### src/rtl/cnn_pkg.sv
// Shared fixed-point types and the backprop sequencer state encoding.
package cnn_pkg;

   localparam int FRAC_BITS = 8;

   typedef logic signed [15:0] q8_8_t;

   typedef enum logic [1:0] {
      IDLE,
      ACCUM,
      UPDATE,
      DONE
   } state_t;

endpackage

### src/rtl/fixed_point_multiplier.sv
// Combinational Q8.8 x Q8.8 multiply, result rescaled to Q8.8 with 16-bit wrap.
module fixed_point_multiplier
   import cnn_pkg::*;
(
   input  q8_8_t a,
   input  q8_8_t b,
   output q8_8_t product
);

   logic signed [31:0] full;

   always_comb begin
      full    = 32'(a) * 32'(b);
      product = q8_8_t'(full >>> FRAC_BITS);
   end

endmodule

### src/rtl/conv2d_backprop_seq.sv
// Sequential kernel-gradient accumulation and SGD kernel update for one conv layer.
module conv2d_backprop_seq
   import cnn_pkg::*;
#(
   parameter  int IN_SIZE     = 4,
   parameter  int KERNEL_SIZE = 3,
   localparam int OUT_SIZE    = IN_SIZE - KERNEL_SIZE + 1
) (
   input  logic               clk,
   input  logic               rst,
   input  logic               start,
   input  logic signed [15:0] input_feature [IN_SIZE][IN_SIZE],
   input  logic signed [15:0] conv_out      [OUT_SIZE][OUT_SIZE],
   input  logic signed [15:0] dL_drelu      [OUT_SIZE][OUT_SIZE],
   input  logic signed [15:0] learning_rate,
   input  logic signed [15:0] kernel_in     [KERNEL_SIZE][KERNEL_SIZE],
   output logic signed [15:0] kernel_out    [KERNEL_SIZE][KERNEL_SIZE],
   output logic signed [15:0] grad_out      [KERNEL_SIZE][KERNEL_SIZE],
   output logic               busy,
   output logic               done
);

   localparam int KW = (KERNEL_SIZE > 1) ? $clog2(KERNEL_SIZE) : 1;
   localparam int OW = (OUT_SIZE > 1) ? $clog2(OUT_SIZE) : 1;
   localparam int IW = (IN_SIZE > 1) ? $clog2(IN_SIZE) : 1;

   state_t state_q, state_d;

   logic [KW-1:0] m_q, m_d, n_q, n_d;
   logic [OW-1:0] i_q, i_d, j_q, j_d;
   logic signed [31:0] acc_q, acc_d;
   logic done_q, done_d;

   q8_8_t feat_q [IN_SIZE][IN_SIZE];
   q8_8_t feat_d [IN_SIZE][IN_SIZE];
   q8_8_t g_q    [OUT_SIZE][OUT_SIZE];
   q8_8_t g_d    [OUT_SIZE][OUT_SIZE];
   q8_8_t kern_q [KERNEL_SIZE][KERNEL_SIZE];
   q8_8_t kern_d [KERNEL_SIZE][KERNEL_SIZE];
   q8_8_t grad_q [KERNEL_SIZE][KERNEL_SIZE];
   q8_8_t grad_d [KERNEL_SIZE][KERNEL_SIZE];
   q8_8_t kout_q [KERNEL_SIZE][KERNEL_SIZE];
   q8_8_t kout_d [KERNEL_SIZE][KERNEL_SIZE];
   q8_8_t lr_q, lr_d;

   logic j_last, i_last, n_last, m_last, pos_last, tap_last;
   logic [IW-1:0] row, col;
   logic signed [31:0] prod, acc_sum;
   q8_8_t step;

   always_comb begin
      j_last   = (j_q == OW'(OUT_SIZE - 1));
      i_last   = (i_q == OW'(OUT_SIZE - 1));
      n_last   = (n_q == KW'(KERNEL_SIZE - 1));
      m_last   = (m_q == KW'(KERNEL_SIZE - 1));
      pos_last = i_last && j_last;
      tap_last = m_last && n_last;
      row      = IW'(m_q) + IW'(i_q);
      col      = IW'(n_q) + IW'(j_q);
   end

   // The UPDATE phase shares one multiplier across taps via the m/n counters.
   fixed_point_multiplier u_update_mul (
      .a       (lr_q),
      .b       (grad_q[m_q][n_q]),
      .product (step)
   );

   // State register
   always_ff @(posedge clk) begin
      if (rst) state_q <= IDLE;
      else     state_q <= state_d;
   end

   // Next-state logic
   always_comb begin
      state_d = state_q;
      case (state_q)
         IDLE:    if (start) state_d = ACCUM;
         ACCUM:   if (tap_last && pos_last) state_d = UPDATE;
         UPDATE:  if (tap_last) state_d = DONE;
         DONE:    state_d = IDLE;
         default: state_d = IDLE;
      endcase
   end

   // Output logic
   always_comb begin
      busy       = (state_q != IDLE);
      done       = done_q;
      grad_out   = grad_q;
      kernel_out = kout_q;
   end

   always_comb begin
      m_d    = m_q;
      n_d    = n_q;
      i_d    = i_q;
      j_d    = j_q;
      acc_d  = acc_q;
      feat_d = feat_q;
      g_d    = g_q;
      kern_d = kern_q;
      lr_d   = lr_q;
      grad_d = grad_q;
      kout_d = kout_q;

      prod    = 32'(feat_q[row][col]) * 32'(g_q[i_q][j_q]);
      acc_sum = acc_q + prod;

      case (state_q)
         IDLE: begin
            if (start) begin
               feat_d = input_feature;
               kern_d = kernel_in;
               lr_d   = learning_rate;
               for (int unsigned r = 0; r < OUT_SIZE; r++)
                  for (int unsigned c = 0; c < OUT_SIZE; c++)
                     g_d[r][c] = conv_out[r][c][15] ? '0 : dL_drelu[r][c];
               acc_d = '0;
               m_d   = '0;
               n_d   = '0;
               i_d   = '0;
               j_d   = '0;
            end
         end
         ACCUM: begin
            // Writing the final sum and zeroing acc on the same edge clears it for the next tap.
            if (pos_last) begin
               acc_d            = '0;
               grad_d[m_q][n_q] = q8_8_t'(acc_sum >>> FRAC_BITS);
            end else begin
               acc_d = acc_sum;
            end
            j_d = j_q + OW'(1);
            if (j_last) begin
               j_d = '0;
               i_d = i_q + OW'(1);
               if (i_last) begin
                  i_d = '0;
                  n_d = n_q + KW'(1);
                  if (n_last) begin
                     n_d = '0;
                     m_d = m_last ? '0 : m_q + KW'(1);
                  end
               end
            end
         end
         UPDATE: begin
            kout_d[m_q][n_q] = kern_q[m_q][n_q] - step;
            n_d = n_q + KW'(1);
            if (n_last) begin
               n_d = '0;
               m_d = m_last ? '0 : m_q + KW'(1);
            end
         end
         default: ;
      endcase

      done_d = (state_d == DONE);
   end

   always_ff @(posedge clk) begin
      if (rst) begin
         m_q    <= '0;
         n_q    <= '0;
         i_q    <= '0;
         j_q    <= '0;
         acc_q  <= '0;
         done_q <= 1'b0;
         lr_q   <= '0;
         feat_q <= '{default: '0};
         g_q    <= '{default: '0};
         kern_q <= '{default: '0};
         grad_q <= '{default: '0};
         kout_q <= '{default: '0};
      end else begin
         m_q    <= m_d;
         n_q    <= n_d;
         i_q    <= i_d;
         j_q    <= j_d;
         acc_q  <= acc_d;
         done_q <= done_d;
         lr_q   <= lr_d;
         feat_q <= feat_d;
         g_q    <= g_d;
         kern_q <= kern_d;
         grad_q <= grad_d;
         kout_q <= kout_d;
      end
   end

endmodule

### config.mk
export PLATFORM = ihp-sg13g2
export DESIGN_NAME = conv2d_backprop_seq
export DESIGN_NICKNAME = d
export VERILOG_FILES = /design/src/rtl/cnn_pkg.sv /design/src/rtl/fixed_point_multiplier.sv /design/src/rtl/conv2d_backprop_seq.sv
export SDC_FILE = /design/constraint.sdc
export NUM_CORES = 2
export LEC_CHECK = 0
export ABC_CLOCK_PERIOD_IN_PS = 6700
export BUFFER_PORTS_ARGS = -buffer_cell sg13g2_buf_4
export CAP_MARGIN = 40
export CORE_MARGIN = 22
export CORE_UTILIZATION = 35
export DETAILED_ROUTE_END_ITERATION = 12
export PLACE_DENSITY = 0.52
export SYNTH_ARGS = -nofsm -noshare
export SYNTH_HDL_FRONTEND = slang
export SYNTH_SLANG_ARGS = --single-unit
### constraint.sdc
create_clock -name clk -period 6.7 [get_ports clk]
set_input_delay 0.335 -clock clk [delete_from_list [all_inputs] [get_ports clk]]
set_output_delay 0.335 -clock clk [all_outputs]
set_load 0.02 [all_outputs]
==> results.sh <==
export IMPL_status="complete, but fails checks"
export IMPL_violations="fanout limit"
export IMPL_antenna_cells=0
export IMPL_routedWlPerCell_um=34.0
export IMPL_design_area_um2=137000
export IMPL_hp_class="in2reg"
export IMPL_worst_pin_slew_ns=0.768
export IMPL_htree_levels=4
export IMPL_gp_congestion=0.601
export IMPL_multi_input_area_um2=62400
export IMPL_cts_root_buf="buf_16"
export IMPL_grt_pass1_wl_um=481000
export IMPL_drtAntennaViolNets=0
export IMPL_dp_hpwl_um=289000
export IMPL_syn_area_um2=109000
export IMPL_drv_cap=0
export IMPL_min_from="learning_rate[13]"
export IMPL_whs_endpoint="lr_q[13]"
export IMPL_slew_violations=0
export IMPL_port_buffers=776
export IMPL_ff2ff_path_depth=37
export IMPL_max_freq_ghz=0.157
export IMPL_grt_usage=0.118
export IMPL_cts_buffers=118
export IMPL_leakagePower_nw=11500
export IMPL_die_x_um=603
export IMPL_powerDensity_nw_per_um2=91.9
export IMPL_top_level_ports=837
export IMPL_cp_data_arrival_time_ns=6.65
export IMPL_synthCells=8083
export IMPL_vias_per_cell=5.93
export IMPL_die_h_um=603
export IMPL_crit_required_ns=6.97
export IMPL_yosysSeqAreaShare=0.359
export IMPL_rr_endpoint="kernel_out[143]"
export IMPL_synth_cell_types=41
export IMPL_synth_top_cell_by_area="dfrbpq_1"
export IMPL_taps=0
export IMPL_die_area_um2=363000
export IMPL_period_minus_slack_ns=6.39
export IMPL_rrSetupSlack_ns=0.31
export IMPL_syn_area_per_cell_um2=13.5
export IMPL_nNetsFinal=10682
export IMPL_finalCritPeriodShare=0.953
export IMPL_critical_path_class="reg2reg"
export IMPL_cpMostUsedCell="o21ai_1"
export IMPL_cts_buffer_depth=3
export IMPL_drt_total_wl_um=345000
export IMPL_final_util=0.443
export IMPL_vias=60129
export IMPL_critical_path_max_stage_delay_ns=0.30
export IMPL_hold_viol=0
export IMPL_yosysTopAreaCellShare=0.359
export IMPL_clkTransAtPathRegs_ns=0.03
export IMPL_drive_gt1_frac=0.100
export IMPL_core_area_um2=310000
export IMPL_first_iter_violations=3560
export IMPL_cts_sinks=801
export IMPL_start_util=0.352
export IMPL_holdPathStages=3
export IMPL_r2r_start="n_q[1]"
export IMPL_clock_skew_ns=0.0324
export IMPL_clk_latency_ns=0.40
export IMPL_post_dp_cell_area_um2=125000
export IMPL_antenna_found_initial=2
export IMPL_endpoint_kind="flop"
export IMPL_synth_yosys_warnings=1
export IMPL_cts_tree="built"
export IMPL_drv_fanout=1
export IMPL_grt_start_max_net_pins=17
export IMPL_fillCellCount=19161
export IMPL_peakVddDrop_v=0.00547
export IMPL_worstPathMaxFanout=8
export IMPL_slew_headroom=0.694
export IMPL_grt_pass1_vias=59055
export IMPL_start_kind="flop"
export IMPL_drc=0
export IMPL_setup_viol=0
export IMPL_overflow=0
export IMPL_path_buf_inv=4
export IMPL_yosys_top_cells_area="dfrbpq_1 36%, nand2_1 13%, xnor2_1 9.4%"
export IMPL_power_mw=12.6
export IMPL_area_growth_synth_to_final_pct=25.7
export IMPL_crit_family="compound AO/OA/AOI/OAI gates"
export IMPL_num_rows=147
export IMPL_dp_cells=9603
export IMPL_ys_seq_elements=801
export IMPL_drt_first_pass_iters=5
export IMPL_final_cells=10147
export IMPL_seq_area_um2=39200
export IMPL_crit_slowest_cell="dfrbpq_1"
[cells by family after synthesis]
| group | count (synthesis) | share of synthesized area |
|---|---|---|
| AOI/OAI and AO/OA | 1844 | 0.162 |
| xor gates and xnor gates | 904 | 0.120 |
| buffers and inverters | 962 | 0.0691 |
| DFF | 801 | 0.359 |
| muxes | 180 | 0.0444 |
| other | 1 | 0.0000665 |
| and+or+nand+nor | 3391 | 0.244 |
[worst max-delay path by stage]
stage                 from  slack, ns  cells past startpoint              end
floorplan           m_q[0]       1.59                     43  kernel_out[111]
global placement    j_last       0.21                     36     grad_out[28]
detailed placement  n_q[0]       0.09                     36     grad_out[28]
CTS                 j_last       0.02                     36     grad_out[28]
global route        n_q[1]      -0.06                     37   kernel_out[15]
finish              n_q[1]       0.31                     37  kernel_out[143]
[synthesized netlist by cell type (all sizes together)]
cell and count:
a21o 115, a21oi 1103, a221oi 43, a22oi 148
and2 117, and3 20, and4 11, buf 777
dfrbpq 801, inv 185, mux2 101, mux4 79
nand2 1892, nand2b 91, nand3 136, nand3b 85
nand4 45, nor2 742, nor2b 75, nor3 85
nor4 15, o21ai 435, or2 53, or3 18
or4 6, tiehi 1, xnor2 704, xor2 200
[area by class of cell]
type	count	share of cell area
multi-input combinational	6319	0.455
sequential	801	0.286
timing repair buffer	1909	0.167
clock buffer	130	0.0428
tie	801	0.0423
inverter	185	0.00740
clock inverter	2	0.000106
[metal layers]
metal	track usage	part of all wire	routed length [µm]	vias to the layer above
Metal3	0.209	0.48	166000	1498
Metal4	0.00104	0.030	10400	42
Metal5	0.000611	0.0029	989	-
Metal1	-	-	-	30597
Metal2	0.264	0.49	168000	27992
[registers in the layout, summed over array words and instances (netlist names)]
| name | count |
|---|---|
| grad_out | 144 |
| state_q | 2 |
| i_last | 1 |
| g_q | 64 |
| lr_q | 16 |
| j_last | 1 |
| kern_q | 144 |
| n_q | 2 |
| done | 1 |
| feat_q | 256 |
| m_q | 2 |
| kernel_out | 144 |
| acc_q | 24 |
[placed cells by master, fill, tap and decap left out, types with 11 or more instances in the layout]
cell	instances
dfrbpq_1	801
a21oi_1	1083
nand2b_1	90
nand2_1	1889
buf_2	47
a221oi_1	43
dlygate4sd3_1	335
or3_1	18
buf_1	729
a21oi_2	20
mux2_1	101
o21ai_1	435
xnor2_1	704
inv_1	182
nand3b_1	85
nand3_1	136
buf_8	13
a22oi_1	148
nand4_1	45
a21o_1	115
nor2b_1	71
buf_16	129
and2_1	116
xor2_1	200
buf_4	786
nor4_1	13
tiehi	801
mux4_1	79
and4_1	11
nor2_1	739
and3_1	20
nor3_1	81
or2_1	53
[tightest hold or removal path, cell delays in order]
cell	delay, ns
buf_4	0.06
nand2_1	0.03
a21oi_1	0.05
[power breakdown]
| group | switching, mW | internal (mW) | total (mW) |
|---|---|---|---|
| clock | 1.55 | 2.80 | 4.36 |
| sequential | 0.0712 | 6.67 | 6.74 |
| combinational | 0.865 | 0.647 | 1.51 |
| total | 2.49 | 10.1 | 12.6 |
[timing repair]
action	CTS	global route
endpoints found under the setup margin	0	124
setup buffers	0	77
hold buffers	161	174
hold endpoints to repair	160	174
gates resized for setup	0	13
[metrics by stage]
| step | setup WS (ns) | TNS, ns | hold slack (ns) |
|---|---|---|---|
| 6_report | 0.314 | 0 | 0.134 |
| 5_1_grt | -0.0563 | -0.504 | 0.00114 |
| 4_1_cts | 0.0210 | 0 | 0.000296 |
| 3_5_place_dp | 0.0872 | 0 | 0.286 |
| 3_3_place_gp | 0.211 | 0 | 0.284 |
| 2_1_floorplan | 1.59 | 0 | 0.271 |
(Power assumes the default switching activity.)
